**src/rtl/lsu_pkg.sv**
```systemverilog
// lsu_pkg
// Shared definitions for the MEM-stage load/store unit: bus widths, request
// op codes ({we, funct3}), the controller state enum, and small helpers
// that classify an op code.
package lsu_pkg;

  localparam int ADDR_W = 32;
  localparam int DATA_W = 32;
  localparam int OP_W   = 4;

  localparam logic [OP_W-1:0] OP_LB  = 4'b0000;
  localparam logic [OP_W-1:0] OP_LH  = 4'b0001;
  localparam logic [OP_W-1:0] OP_LW  = 4'b0010;
  localparam logic [OP_W-1:0] OP_LBU = 4'b0100;
  localparam logic [OP_W-1:0] OP_LHU = 4'b0101;
  localparam logic [OP_W-1:0] OP_SB  = 4'b1000;
  localparam logic [OP_W-1:0] OP_SH  = 4'b1001;
  localparam logic [OP_W-1:0] OP_SW  = 4'b1010;

  // Access size lives in the low two bits of every legal op code.
  localparam logic [1:0] SIZE_BYTE = 2'b00;
  localparam logic [1:0] SIZE_HALF = 2'b01;
  localparam logic [1:0] SIZE_WORD = 2'b10;

  typedef enum logic [1:0] {
    ST_IDLE  = 2'd0,
    ST_READ  = 2'd1,
    ST_WRITE = 2'd2,
    ST_RESP  = 2'd3
  } lsu_state_t;

  function automatic logic op_legal(input logic [OP_W-1:0] op);
    logic legal;
    case (op)
      OP_LB, OP_LH, OP_LW, OP_LBU, OP_LHU,
      OP_SB, OP_SH, OP_SW: legal = 1'b1;
      default:             legal = 1'b0;
    endcase
    return legal;
  endfunction

  function automatic logic op_misaligned(input logic [1:0] size,
                                         input logic [1:0] byte_off);
    logic mis;
    case (size)
      SIZE_HALF: mis = byte_off[0];
      SIZE_WORD: mis = (byte_off != 2'b00);
      default:   mis = 1'b0;
    endcase
    return mis;
  endfunction

endpackage

```
**src/rtl/lsu_align.sv**
```systemverilog
// lsu_align
// Purely combinational lane logic for the load/store unit.
//   i_op         : latched request op code
//   i_byte_off   : byte offset within the word (addr[1:0])
//   i_rdata      : word sampled from data memory
//   i_wdata_lo   : low halfword of the store data (SB uses [7:0])
//   o_load_data  : selected lane, sign- or zero-extended per op
//   o_merge_data : i_rdata with the SB/SH store lane replaced
// Lanes are little-endian: byte offset 0 is bits [7:0].
module lsu_align
  import lsu_pkg::*;
(
  input  logic [OP_W-1:0]   i_op,
  input  logic [1:0]        i_byte_off,
  input  logic [DATA_W-1:0] i_rdata,
  input  logic [15:0]       i_wdata_lo,
  output logic [DATA_W-1:0] o_load_data,
  output logic [DATA_W-1:0] o_merge_data
);

  logic [7:0]  w_byte;
  logic [15:0] w_half;

  always_comb begin
    w_byte = 8'h00;
    case (i_byte_off)
      2'd0: w_byte = i_rdata[7:0];
      2'd1: w_byte = i_rdata[15:8];
      2'd2: w_byte = i_rdata[23:16];
      2'd3: w_byte = i_rdata[31:24];
      default: w_byte = 8'h00;
    endcase

    // Halfword accesses are already known aligned, so only bit 1 picks the lane.
    w_half = i_byte_off[1] ? i_rdata[31:16] : i_rdata[15:0];
  end

  always_comb begin
    o_load_data = '0;
    case (i_op)
      OP_LB:  o_load_data = {{24{w_byte[7]}}, w_byte};
      OP_LBU: o_load_data = {24'h000000, w_byte};
      OP_LH:  o_load_data = {{16{w_half[15]}}, w_half};
      OP_LHU: o_load_data = {16'h0000, w_half};
      OP_LW:  o_load_data = i_rdata;
      default: o_load_data = '0;
    endcase
  end

  always_comb begin
    o_merge_data = i_rdata;
    case (i_op)
      OP_SB: begin
        case (i_byte_off)
          2'd0: o_merge_data[7:0]   = i_wdata_lo[7:0];
          2'd1: o_merge_data[15:8]  = i_wdata_lo[7:0];
          2'd2: o_merge_data[23:16] = i_wdata_lo[7:0];
          2'd3: o_merge_data[31:24] = i_wdata_lo[7:0];
          default: o_merge_data = i_rdata;
        endcase
      end
      OP_SH: begin
        if (i_byte_off[1]) o_merge_data[31:16] = i_wdata_lo;
        else               o_merge_data[15:0]  = i_wdata_lo;
      end
      default: o_merge_data = i_rdata;
    endcase
  end

endmodule

```
**src/rtl/load_store_unit.sv**
```systemverilog
// load_store_unit
// MEM-stage initiator for the word-addressed data memory. Takes one request
// at a time, rejects illegal/misaligned/out-of-range accesses without
// touching memory, does read-modify-write for SB/SH, and returns the result
// through a valid/ready response handshake.
//
// Ports:
//   clk, rst                  clock; synchronous active-low reset
//   req_valid/req_ready       request handshake (ready only in IDLE)
//   req_op/req_addr/req_wdata request fields, latched on accept
//   resp_valid/resp_ready     response handshake
//   resp_data/resp_err        extended load data / error flag
//   mem_readEn/mem_writeEn    memory strobes (mutually exclusive)
//   mem_address               latched word index addr[31:2]
//   mem_WriteData             word to write
//   mem_ReadData              combinational read data
//
// state   | meaning
// --------+-----------------------------------------------------------
// IDLE    | waiting for a request; req_ready high
// READ    | mem_readEn high; loads extract a lane, SB/SH build a merge
// WRITE   | mem_writeEn high for one cycle (SW data or merged word)
// RESP    | resp_valid high until resp_ready
module load_store_unit
  import lsu_pkg::*;
#(
  parameter int MEM_WORDS = 1024
) (
  input  logic              clk,
  input  logic              rst,
  input  logic              req_valid,
  output logic              req_ready,
  input  logic [OP_W-1:0]   req_op,
  input  logic [ADDR_W-1:0] req_addr,
  input  logic [DATA_W-1:0] req_wdata,
  output logic              resp_valid,
  input  logic              resp_ready,
  output logic [DATA_W-1:0] resp_data,
  output logic              resp_err,
  output logic              mem_readEn,
  output logic              mem_writeEn,
  output logic [ADDR_W-1:0] mem_address,
  output logic [DATA_W-1:0] mem_WriteData,
  input  logic [DATA_W-1:0] mem_ReadData
);

  localparam logic [ADDR_W-1:0] LP_MEM_WORDS = ADDR_W'(MEM_WORDS);

  lsu_state_t        r_state;
  lsu_state_t        w_state_nxt;

  logic [OP_W-1:0]   r_op;
  logic [ADDR_W-1:0] r_addr;
  logic [DATA_W-1:0] r_wdata;
  logic [DATA_W-1:0] r_merge;
  logic [DATA_W-1:0] r_resp_data;
  logic              r_resp_err;

  logic              w_accept;
  logic              w_req_err;
  logic              w_sub_word_store;
  logic [DATA_W-1:0] w_load_data;
  logic [DATA_W-1:0] w_merge_data;

  assign w_accept = req_valid && (r_state == ST_IDLE);

  // Anything rejected here never reaches READ/WRITE, so no strobe is issued.
  assign w_req_err = !op_legal(req_op)
                  || op_misaligned(req_op[1:0], req_addr[1:0])
                  || ({2'b00, req_addr[ADDR_W-1:2]} >= LP_MEM_WORDS);

  // SB/SH need the old word first; SW goes straight to WRITE.
  assign w_sub_word_store = r_op[3] && (r_op[1:0] != SIZE_WORD);

  lsu_align u_align (
    .i_op         (r_op),
    .i_byte_off   (r_addr[1:0]),
    .i_rdata      (mem_ReadData),
    .i_wdata_lo   (r_wdata[15:0]),
    .o_load_data  (w_load_data),
    .o_merge_data (w_merge_data)
  );

  always_ff @(posedge clk) begin
    if (!rst) r_state <= ST_IDLE;
    else      r_state <= w_state_nxt;
  end

  always_comb begin
    w_state_nxt   = r_state;
    req_ready     = 1'b0;
    resp_valid    = 1'b0;
    mem_readEn    = 1'b0;
    mem_writeEn   = 1'b0;
    mem_WriteData = '0;
    case (r_state)
      ST_IDLE: begin
        req_ready = 1'b1;
        if (w_accept) begin
          if (w_req_err)            w_state_nxt = ST_RESP;
          else if (req_op == OP_SW) w_state_nxt = ST_WRITE;
          else                      w_state_nxt = ST_READ;
        end
      end
      ST_READ: begin
        mem_readEn  = 1'b1;
        w_state_nxt = r_op[3] ? ST_WRITE : ST_RESP;
      end
      ST_WRITE: begin
        mem_writeEn   = 1'b1;
        mem_WriteData = w_sub_word_store ? r_merge : r_wdata;
        w_state_nxt   = ST_RESP;
      end
      ST_RESP: begin
        resp_valid = 1'b1;
        if (resp_ready) w_state_nxt = ST_IDLE;
      end
      default: w_state_nxt = ST_IDLE;
    endcase
  end

  always_ff @(posedge clk) begin
    if (!rst) begin
      r_op        <= '0;
      r_addr      <= '0;
      r_wdata     <= '0;
      r_merge     <= '0;
      r_resp_data <= '0;
      r_resp_err  <= 1'b0;
    end else begin
      if (w_accept) begin
        r_op        <= req_op;
        r_addr      <= req_addr;
        r_wdata     <= req_wdata;
        r_resp_data <= '0;
        r_resp_err  <= w_req_err;
      end
      if (r_state == ST_READ) begin
        if (r_op[3]) r_merge     <= w_merge_data;
        else         r_resp_data <= w_load_data;
      end
      if ((r_state == ST_RESP) && resp_ready) begin
        r_resp_data <= '0;
        r_resp_err  <= 1'b0;
      end
    end
  end

  assign resp_data   = r_resp_data;
  assign resp_err    = r_resp_err;
  assign mem_address = {2'b00, r_addr[ADDR_W-1:2]};

endmodule

```
**config.mk**
```make
export PLATFORM = asap7
export DESIGN_NAME = load_store_unit
export DESIGN_NICKNAME = d
export VERILOG_FILES = /design/src/rtl/lsu_pkg.sv /design/src/rtl/lsu_align.sv /design/src/rtl/load_store_unit.sv
export SDC_FILE = /design/constraint.sdc
export NUM_CORES = 1
export LEC_CHECK = 0
export ABC_AREA = 1
export BUFFER_PORTS_ARGS = -buffer_cell BUFx2_ASAP7_75t_R
export CORE_UTILIZATION = 45
export CORNER = TC
export DETAILED_ROUTE_END_ITERATION = 10
export PLACE_DENSITY = 0.74
export SYNTH_ARGS = -nofsm -noshare
export SYNTH_HDL_FRONTEND = slang
export SYNTH_SLANG_ARGS = --single-unit
```
**constraint.sdc**
```tcl
# times in ps, capacitances in fF
create_clock -name clk -period 380 [get_ports clk]
set_input_delay 76 -clock clk [delete_from_list [all_inputs] [get_ports clk]]
set_output_delay 76 -clock clk [all_outputs]
set_load 5 [all_outputs]
```
**asap7_excerpts/config.mk**
```make
# Excerpt of asap7/config.mk
# The design's config.mk overrides what is set with ?=.
export DONT_USE_CELLS          = *x1p*_ASAP7* *xp*_ASAP7*
export DONT_USE_CELLS          += SDF* ICG*
export MIN_ROUTING_LAYER       ?= M2
export MIN_CLK_ROUTING_LAYER   ?= M4
export MAX_ROUTING_LAYER       ?= M7
```
**asap7_excerpts/tech.lef**
```lef
# Excerpt of asap7/lef/asap7_tech_1x_201209.lef
LAYER M1
  TYPE ROUTING ;
  DIRECTION VERTICAL ;
  PITCH 0.036 ;
  WIDTH 0.018 ;
END M1
LAYER M2
  TYPE ROUTING ;
  DIRECTION HORIZONTAL ;
  WIDTH 0.018 ;
  PITCH 0.045 0.036 ;
END M2
LAYER M3
  TYPE ROUTING ;
  DIRECTION VERTICAL ;
  PITCH 0.036 ;
  WIDTH 0.018 ;
END M3
LAYER M4
  TYPE ROUTING ;
  DIRECTION HORIZONTAL ;
  PITCH 0.048 ;
  WIDTH 0.024 ;
END M4
LAYER M5
  TYPE ROUTING ;
  DIRECTION VERTICAL ;
  PITCH 0.048 ;
  WIDTH 0.024 ;
END M5
LAYER M6
  TYPE ROUTING ;
  DIRECTION HORIZONTAL ;
  PITCH 0.064 ;
  WIDTH 0.032 ;
END M6
LAYER M7
  TYPE ROUTING ;
  DIRECTION VERTICAL ;
  PITCH 0.064 ;
  WIDTH 0.032 ;
  TYPE ROUTING ;
  DIRECTION VERTICAL ;
END M7
# Excerpt of asap7/lef/asap7sc7p5t_28_R_1x_220121a.lef
SITE asap7sc7p5t
  CLASS CORE ;
  SIZE 0.054 BY 0.270 ;
END asap7sc7p5t
```
**asap7_excerpts/setRC.tcl**
```tcl
# Excerpt of asap7/setRC.tcl
# kohm/um and fF/um, for estimates until the routed wires are extracted.
set_layer_rc -layer M2 -resistance 4.62311E-02 -capacitance 1.84542E-01
set_layer_rc -layer M3 -resistance 3.63251E-02 -capacitance 1.53955E-01
set_layer_rc -layer M4 -resistance 2.03083E-02 -capacitance 1.89434E-01
set_layer_rc -layer M5 -resistance 1.93005E-02 -capacitance 1.71593E-01
set_layer_rc -layer M6 -resistance 1.18619E-02 -capacitance 1.76146E-01
set_layer_rc -layer M7 -resistance 1.25311E-02 -capacitance 1.47030E-01
set_wire_rc -signal -resistance 3.23151E-02 -capacitance 1.73323E-01
set_wire_rc -clock -resistance 5.13971E-02 -capacitance 1.44549E-01
```
**asap7_excerpts/cells.lib**
```liberty
/* Parts of the Liberty data used for synthesis and timing (excerpt, values as in the source).
   Cells: for some kinds of gate, the type with the most total area after synthesis (run 1). Some
   cells of the worst setup path after layout (run 1) are included. Some of that path's arcs have
   their delay table, with only the index points near the path's slews and loads. Where several
   tables fit an arc's edges, the slowest sets its delay; tables that set no delay on this path are
   left out. All files have the units and conditions of the first. Everything else is left out. */
/* asap7/lib/NLDM/asap7sc7p5t_AO_RVT_TT_nldm_211120.lib.gz */
library (asap7sc7p5t_AO_RVT_TT_nldm_211120) {
  delay_model : table_lookup;
  capacitive_load_unit (1,ff);
  leakage_power_unit : "1pW";
  time_unit : "1ps";
  voltage_unit : "1V";
  nom_temperature : 25;
  nom_voltage : 0.7;
  operating_conditions (PVT_0P7V_25C) {
    process : 1;
    temperature : 25;
    voltage : 0.7;
  }
  cell (AOI21x1_ASAP7_75t_R) {
    area : 0.11664;
    leakage_power () {
      value : 126.959;
    }
    pin (Y) {
      direction : output;
      function : "(!A1 * !B) + (!A2 * !B)";
    }
    pin (A1) {
      direction : input;
      capacitance : 1.11252;
      rise_capacitance : 1.09883;
      fall_capacitance : 1.11252;
    }
    pin (A2) {
      direction : input;
      capacitance : 0.963289;
      rise_capacitance : 0.963289;
      fall_capacitance : 0.962465;
    }
    pin (B) {
      direction : input;
      capacitance : 1.13437;
      rise_capacitance : 1.13437;
      fall_capacitance : 1.1324;
    }
  }
}
/* asap7/lib/NLDM/asap7sc7p5t_INVBUF_RVT_TT_nldm_220122.lib.gz */
library (asap7sc7p5t_INVBUF_RVT_TT_nldm_211120) {
  lu_table_template (delay_template_7x7_x1) {
    variable_1 : input_net_transition;
    variable_2 : total_output_net_capacitance;
  }
  cell (BUFx2_ASAP7_75t_R) {
    area : 0.0729;
    pin (Y) {
      direction : output;
      function : "A";
      timing () {
        related_pin : "A";
        timing_sense : positive_unate;
        timing_type : combinational;
        cell_fall (delay_template_7x7_x1) {
          index_1 ("10, 20");
          index_2 ("2.88, 5.76");
          values ( \
            "23.2247, 28.4881", \
            "26.8191, 32.0155" \
          );
        }
      }
    }
    pin (A) {
      direction : input;
      capacitance : 0.534279;
      rise_capacitance : 0.534279;
      fall_capacitance : 0.53423;
    }
  }
  cell (INVx2_ASAP7_75t_R) {
    area : 0.05832;
    pin (Y) {
      direction : output;
      function : "!A";
      timing () {
        related_pin : "A";
        timing_sense : negative_unate;
        timing_type : combinational;
        cell_rise (delay_template_7x7_x1) {
          index_1 ("20, 40");
          index_2 ("1.44, 2.88");
          values ( \
            "11.0707, 14.8192", \
            "14.8689, 20.0835" \
          );
        }
      }
    }
    pin (A) {
      direction : input;
      capacitance : 1.19281;
      rise_capacitance : 1.19281;
      fall_capacitance : 1.19161;
    }
  }
}
/* asap7/lib/NLDM/asap7sc7p5t_OA_RVT_TT_nldm_211120.lib.gz */
library (asap7sc7p5t_OA_RVT_TT_nldm_211120) {
  lu_table_template (delay_template_7x7_x1) {
    variable_1 : input_net_transition;
    variable_2 : total_output_net_capacitance;
  }
  cell (OA211x2_ASAP7_75t_R) {
    area : 0.11664;
    pin (Y) {
      direction : output;
      function : "(A1 * B * C) + (A2 * B * C)";
      timing () {
        related_pin : "B";
        timing_sense : positive_unate;
        timing_type : combinational;
        when : "(A1 * A2 * C)";
        cell_fall (delay_template_7x7_x1) {
          index_1 ("10, 20");
          index_2 ("1.44, 2.88, 5.76");
          values ( \
            "36.8354, 40.8781, 47.2683", \
            "40.1358, 44.159, 50.5925" \
          );
        }
      }
    }
    pin (A1) {
      direction : input;
      capacitance : 0.488092;
      rise_capacitance : 0.483123;
      fall_capacitance : 0.488092;
    }
    pin (A2) {
      direction : input;
      capacitance : 0.516908;
      rise_capacitance : 0.516651;
      fall_capacitance : 0.516908;
    }
    pin (B) {
      direction : input;
      capacitance : 0.393812;
      rise_capacitance : 0.393812;
      fall_capacitance : 0.387549;
    }
    pin (C) {
      direction : input;
      capacitance : 0.404454;
      rise_capacitance : 0.404454;
      fall_capacitance : 0.395856;
    }
  }
  cell (OA21x2_ASAP7_75t_R) {
    area : 0.10206;
    leakage_power () {
      value : 177.822;
    }
    pin (Y) {
      direction : output;
      function : "(A1 * B) + (A2 * B)";
    }
    pin (A1) {
      direction : input;
      capacitance : 0.554684;
      rise_capacitance : 0.547145;
      fall_capacitance : 0.554684;
    }
    pin (A2) {
      direction : input;
      capacitance : 0.584891;
      rise_capacitance : 0.583924;
      fall_capacitance : 0.584891;
    }
    pin (B) {
      direction : input;
      capacitance : 0.572654;
      rise_capacitance : 0.572654;
      fall_capacitance : 0.565111;
    }
  }
}
/* asap7/lib/NLDM/asap7sc7p5t_SEQ_RVT_TT_nldm_220123.lib */
library (asap7sc7p5t_SEQ_RVT_TT_nldm_220123) {
  cell (DFFHQNx1_ASAP7_75t_R) {
    area : 0.2916;
    leakage_power () {
      value : 229.737;
    }
    pin (QN) {
      direction : output;
      function : "IQN";
    }
    pin (CLK) {
      direction : input;
      capacitance : 0.474736;
      rise_capacitance : 0.474467;
      fall_capacitance : 0.474736;
    }
    pin (D) {
      direction : input;
      capacitance : 0.558822;
      rise_capacitance : 0.558822;
      fall_capacitance : 0.555706;
    }
    ff (IQN,IQNN) {
      clocked_on : "CLK";
      next_state : "!D";
    }
  }
}
/* asap7/lib/NLDM/asap7sc7p5t_SIMPLE_RVT_TT_nldm_211120.lib.gz */
library (asap7sc7p5t_SIMPLE_RVT_TT_nldm_211120) {
  lu_table_template (delay_template_7x7_x1) {
    variable_1 : input_net_transition;
    variable_2 : total_output_net_capacitance;
  }
  cell (NAND2x1_ASAP7_75t_R) {
    area : 0.08748;
    leakage_power () {
      value : 91.2355;
    }
    pin (Y) {
      direction : output;
      function : "(!A) + (!B)";
    }
    pin (A) {
      direction : input;
      capacitance : 0.990183;
      rise_capacitance : 0.990183;
      fall_capacitance : 0.953971;
    }
    pin (B) {
      direction : input;
      capacitance : 0.990331;
      rise_capacitance : 0.988843;
      fall_capacitance : 0.990331;
    }
  }
  cell (NAND2x2_ASAP7_75t_R) {
    area : 0.1458;
    pin (Y) {
      direction : output;
      function : "(!A) + (!B)";
      timing () {
        related_pin : "B";
        timing_sense : negative_unate;
        timing_type : combinational;
        cell_fall (delay_template_7x7_x1) {
          index_1 ("20, 40");
          index_2 ("1.44, 2.88, 5.76");
          values ( \
            "10.3667, 13.2746, 17.8812", \
            "13.0418, 17.0663, 23.338" \
          );
        }
      }
    }
    pin (A) {
      direction : input;
      capacitance : 1.92205;
      rise_capacitance : 1.92205;
      fall_capacitance : 1.84754;
    }
    pin (B) {
      direction : input;
      capacitance : 2.03952;
      rise_capacitance : 2.03814;
      fall_capacitance : 2.03952;
    }
  }
}
```
# Use of the excerpt's cells after synthesis (run 1)
# synth_cells_by_type
cell,n,area_um2
DFFHQNx1,135,39.366
OA21x2,141,14.390
AOI21x1,106,12.364
NAND2x1,103,9.010
BUFx2,88,6.415
OA211x2,32,3.732
INVx2,4,0.233
NAND2x2,1,0.146
other types (20),351,28.241
total,961,113.899

# Worst setup path after layout (run 1), arc by arc
# With extracted wires. A load is pins plus wire; the timer also models wire resistance, so a delay can differ from the table's value at that load.
# layout_path_start
kind,reg2out
launch_clock_arrival_ps,84.6
# layout_arcs
cell,pins,edges,input_wire_delay_ps,in_slew_ps,fanout,output_load_fF,arc_delay_ps
DFFHQNx1,CLK->QN,rise->fall,0.0,15.5,2,2.01,57.4
INVx2,A->Y,fall->rise,0.1,29.6,4,2.73,16.8
AO21x2,A2->Y,rise->rise,0.1,19.5,3,6.28,35.4
BUFx10,A->Y,rise->rise,1.4,34.0,16,21.12,35.5
NAND2x2,B->Y,rise->fall,4.4,31.0,1,0.47,9.5
OA211x2,B->Y,fall->fall,0.0,10.5,1,0.70,34.9
BUFx2,A->Y,fall->fall,0.1,13.1,1,5.25,28.4
# layout_path_end
arrival_ps,309.2
t_required_ps,304.0
slack_ps,-5.2

==> run_results.csv, run 1 <==
group,metric,value,unit
run_status,status,"complete, but fails checks",
run_status,violations,"negative setup slack",
final_layout,antenna_cells,0,
sta,slew_violations,0,
clocking,cts_buffer_depth,2,
pwr,power.density,11000,nW/um2
route,vias,8478,
placed_design,pre_cts_slack,55.5,ps
die,die_area,321,um2
die,io_pins,205,
clocking,tritoncts,"built",
clocking,root_buffer,"BUFx4",
clocking,ctsHoldBuffers,0,
route,via_per_inst,6.88,
final_layout,fin_nets,1207,
final_layout,mostFrequentLayoutCells,"187 x BUFx2, 141 x OA21x2, 132 x DFFHQNx1",
yosys,avgSynthCellArea,0.119,um2
pwr,power,1.48,mW
job,maxCapViolCount,0,
final_layout,regArea,39.4,um2
global_route,grt.total_usage,9.77,%
placed_design,post_dp_cell_area,126,um2
sta,setup_total_negative_slack,-85.4,ps
placed_design,placed_cells,1191,
route,wl,2670,um
sta,worst_pin_slew,137,ps
yosys,ys_ff_latch,135,
global_route,grt_pass1_wl,3980,um
die,fp.dieW,17.9,um
worst_setup_path,worst-setup-path-type,"reg2out",
placed_design,dp.final_hpwl,1990,um
route,first_pass_iters,3,
sta,rsz0062_at_grt,"true",
pwr,p_leak,131,nW
sta,relSlewSlack,57.2,%
sta,hold_violations,0,
sta,fin_skew,5.60,ps
clocking,clock_latency,85,ps
worst_setup_path,critical_path_arrival,309,ps
clocking,path_clk_slew,18,ps
final_layout,final_cells,1232,
yosys,netlist_instances,961,
die,fp.coreArea,249,um2
yosys,ys_types,28,
worst_setup_path,crit_fanout,16,
clocking,htreeDepth,4,
final_layout,syn2layout_area_growth,19.0,%
yosys,yosysWarnings,1,
die,initial_core_util,45.8,%
sta,max_freq,2.60,GHz
global_route,grt_overflow,0,
placed_design,port-buffer-count,202,
worst_setup_path,cp-end-kind,"output pin",
worst_setup_path,crit_required,304,ps
yosys,syn_area,114,um2
clocking,clock_sinks,135,
sta,fin_ws,-5.18,ps
final_layout,nFillCells,1355,
route,final_antenna_net_count,0,
final_layout,drive_gt1_share,45.2,%
sta,min_period,385,ps
global_route,grt_max_degree,65,
final_layout,fin_area,136,um2
die,row_count,58,
clocking,cts_buffers,17,
final_layout,final_util,54.5,%
sta,timing.hold.ws,12.5,ps
hold_path,min_path_type,"in2reg",
final_layout,layout_commonest_cell,"BUFx2",
placed_design,gp_congestion,0.572,
yosys,yosysSeqAreaShare,34.6,%
route,remaining_drc_errors,0,
sta,setup_viol,26,
worst_setup_path,critPathLaunchType,"register",
pwr,ir_worst_vdd,0.00338,V
route,drt_first_iter_violations,176,
final_layout,multiInputGateArea,60.8,um2
route,wl_per_cell,2.17,um
sta,finalCritPeriodShare,101,%
global_route,grt_pass1_vias,7786,
die,fp.dieH,17.9,um
## final cells by class
| class | count | share of cell area (%) |
|---|---|---|
| clock buffer | 23 | 4.15 |
| clock inverter | 9 | 1.04 |
| inverter | 131 | 4.37 |
| multi-input combinational | 589 | 44.9 |
| sequential | 135 | 29.1 |
| tap | 116 | 2.50 |
| tie | 2 | 0.0645 |
| timing repair buffer | 227 | 13.9 |
## synth_stat cells (all sizes together)
master | number | area (um2)
TIELO | 1 | 0.0437
OR3 | 9 | 0.816
INV | 131 | 5.88
AOI22 | 2 | 0.292
NAND3 | 3 | 0.481
AOI21 | 106 | 12.4
AND2 | 42 | 3.67
OA21 | 141 | 14.4
XNOR2 | 1 | 0.160
NAND2 | 104 | 9.16
AND3 | 9 | 0.816
AO21 | 48 | 4.20
NOR2 | 31 | 2.71
OAI21 | 42 | 4.90
NOR3 | 2 | 0.321
BUF | 105 | 8.40
AO22 | 16 | 2.10
OA211 | 32 | 3.73
DFFHQN | 135 | 39.4
OR4 | 1 | 0.102
## state kept, by name, indices dropped and copies added (netlist names)
| register | flops |
|---|---|
| resp_data | 32 |
| resp_err | 1 |
| r_addr | 32 |
| r_merge | 32 |
| r_op | 4 |
| r_wdata | 32 |
| r_state | 2 |
## path summary, 6_finish.rpt
kind / startpoint / to / slack [ps] / cells past startpoint
setup / recovery: r_op[1] / mem_WriteData[9] / -5 / 6
hold / removal: req_wdata[18] / r_wdata[18] / 12 / 2
setup reg to reg: r_op[3] / resp_data[0] / 95 / 8
hold reg to reg: resp_err / resp_err / 67 / 2
## where the power goes
part	total (mW)	internal [mW]	switching, mW
sequential	0.518	0.489	0.0294
clock	0.531	0.333	0.198
combinational	0.435	0.180	0.255
total	1.48	1.00	0.483
## logic make-up (layout without fill, tap and decap cells)
family	count (synthesis)	count (layout)	share of synthesized area, %
DFF	135	135	34.6
and+or+nand+nor	201	201	15.9
xor gates and xnor gates	1	1	0.141
other	1	2	0.0384
AOI/OAI and AO/OA	387	387	36.9
buffers and inverters	236	390	12.5
## repair_timing
item	in CTS	in global routing
cloned	0	2
resized for setup	9	60
setup buffers	3	4
setup endpoints to repair	32	32
pin swaps	0	11
## worst max-delay path, stage by stage, from the launching register on
cell      delay [ps]
DFFHQNx1          57
INVx2             17
AO21x2            35
BUFx10            35
NAND2x2            9
OA211x2           35
BUFx2             28
## per-layer routing
metal	vias up	share of wire, %	GRT usage [%]	wire (um)
M7	-	0	0	0
M5	0	4.4	3.45	118
M4	123	12	4.93	319
M2	4463	38	21.7	1010
M1	3401	-	-	-
M3	491	46	18.1	1230
M6	0	0	0	0
Note: power is estimated with default switching activity, not from simulation.
==> run 2: changes to the inputs <==
==> constraint.sdc (replaced) <==
# times in ps, capacitances in fF
create_clock -name clk -period 380 [get_ports clk]
set_input_delay 76 -clock clk [delete_from_list [all_inputs] [get_ports clk]]
set_output_delay 76 -clock clk [all_outputs]
set_load 1 [all_outputs]
==> run 2 against run 1 <==
The flow now finishes without violations. Clock skew increased by 0.30 ps. Non-clock buffer count grew 11. Critical endpoint is now mem_WriteData[13]. Design area fell by 1.3%. Maximum frequency is 1.9% higher. Register-to-register slack got worse by 48 ps.
==> run_results.csv, run 2 (synthesis results as in run 1) <==
group,metric,value,unit
route,vias,8768,
die,row_count,58,
die,die_area,321,um2
worst_setup_path,worst-setup-path-type,"reg2out",
clocking,clock_latency,85,ps
pwr,power,1.35,mW
route,drt_first_iter_violations,182,
clocking,cts_buffers,17,
worst_setup_path,cpPeakStageDelay,58,ps
sta,min_period,378,ps
placed_design,dp.final_hpwl,2010,um
die,fp.dieH,17.9,um
worst_setup_path,cp-end-kind,"output pin",
die,fp.dieW,17.9,um
final_layout,mostFrequentLayoutCells,"198 x BUFx2, 141 x OA21x2, 132 x DFFHQNx1",
global_route,grt_pass1_wl,4070,um
die,initial_core_util,45.8,%
final_layout,final_util,53.8,%
die,io_pins,205,
global_route,grt_max_degree,47,
final_layout,final_cells,1245,
run_status,status,"finished, final reports clean",
clocking,root_buffer,"BUFx4",
clocking,path_clk_slew,16,ps
route,wl,2750,um
sta,worst_pin_slew,147,ps
final_layout,fin_nets,1220,
sta,setup_total_negative_slack,0,ps
worst_setup_path,crit_top_cell,"BUFx6f",
route,wl_per_cell,2.21,um
placed_design,gp_congestion,0.568,
job,maxCapViolCount,0,
clocking,ctsHoldBuffers,0,
final_layout,drive_gt1_share,45.0,%
route,remaining_drc_errors,0,
global_route,grt_pass1_vias,7952,
worst_setup_path,crit_chain,"INVx2 -> AO21x2 -> BUFx6f -> BUFx6f -> NAND2x1 -> OA211x2 -> BUFx2",
pwr,p_leak,127,nW
sta,timing.hold.ws,14.6,ps
pwr,power.density,10100,nW/um2
sta,fin_ws,1.87,ps
clocking,tritoncts,"built",
worst_setup_path,critPathLaunchType,"register",
die,fp.coreArea,249,um2
placed_design,post_dp_cell_area,126,um2
sta,fin_skew,5.90,ps
sta,setup_viol,0,
worst_setup_path,crit_fanout,10,
worst_setup_path,crit_required,304,ps
route,final_antenna_net_count,0,
global_route,grt_overflow,0,
placed_design,port-buffer-count,202,
final_layout,syn2layout_area_growth,17.5,%
worst_setup_path,critical_path_arrival,302,ps
clocking,cts_buffer_depth,2,
clocking,htreeDepth,4,
worst_setup_path,slowest_stage,"DFFHQNx1",
placed_design,placed_cells,1193,
final_layout,layout_commonest_cell,"BUFx2",
pwr,ir_worst_vdd,0.00341,V
sta,rsz0062_at_grt,"true",
hold_path,min_path_type,"in2reg",
final_layout,antenna_cells,0,
final_layout,fin_area,134,um2
route,first_pass_iters,4,
global_route,grt.total_usage,10.0,%
sta,hold_violations,0,
route,via_per_inst,7.04,
sta,slew_violations,0,
sta,finalCritPeriodShare,99.5,%
clocking,clock_sinks,135,
sta,max_freq,2.64,GHz
placed_design,pre_cts_slack,26.5,ps
sta,relSlewSlack,54.1,%
-- run 2: cell types whose count changed in the layout (fill, tap and decap cells not counted), sizes merged --
| cell | previous run | this run |
|---|---|---|
| INV | 138 | 141 |
| NOR2 | 31 | 33 |
| BUF | 250 | 259 |
| CKINVDC | 2 | 1 |
-- run 2: layer usage --
layer | wire length, um | global-route usage [%] | vias to the layer above | part of all wire (%)
M1 | - | - | 3429 | -
M2 | 1020 | 22.4 | 4671 | 37
M3 | 1270 | 19.1 | 553 | 46
M4 | 362 | 5.15 | 113 | 13
M5 | 102 | 2.67 | 2 | 3.7
M6 | 0 | 0 | 0 | 0
M7 | 0 | 0 | - | 0
-- run 2: where the power goes --
| part | switching [mW] | internal, mW | total [mW] | leakage (nW) |
|---|---|---|---|---|
| Sequential | 0.0309 | 0.489 | 0.520 | 30.2 |
| Clock | 0.187 | 0.258 | 0.445 | 7.86 |
| Combinational | 0.208 | 0.177 | 0.386 | 88.9 |
-- run 2: repair_timing --
action,in CTS,in global routing
endpoints found under the setup margin,33,32
resized for setup,15,9
pin swaps,1,6
gates cloned,5,1
setup buffers,9,6
-- run 2: final cells by class --
| type | instances | area, um2 |
|---|---|---|
| multi-input combinational | 591 | 60.6 |
| timing repair buffer | 238 | 18.8 |
| tie | 2 | 0.0875 |
| clock buffer | 21 | 4.42 |
| clock inverter | 11 | 1.21 |
| tap | 116 | 3.38 |
| sequential | 135 | 39.4 |
| fill | 1377 | 115 |
| inverter | 131 | 5.95 |
-- run 2: path summary, 6_finish.rpt --
path                             startpoint                 to  slack [ps]  cells past startpoint
worst min register to register  r_merge[13]        r_merge[13]          66                      2
worst min-delay path            req_addr[7]          r_addr[7]          15                      2
worst max-delay path                r_op[1]  mem_WriteData[13]           2                      7
worst max register to register   r_state[1]       resp_data[5]          47                      6
-- run 2: worst max-delay path, delay by kind of cell (launching register included) --
family / cells / cell delay (ps)
buf+inv: 4 / 82
compound gates: 2 / 65
flops: 1 / 58
simple gates: 1 / 9
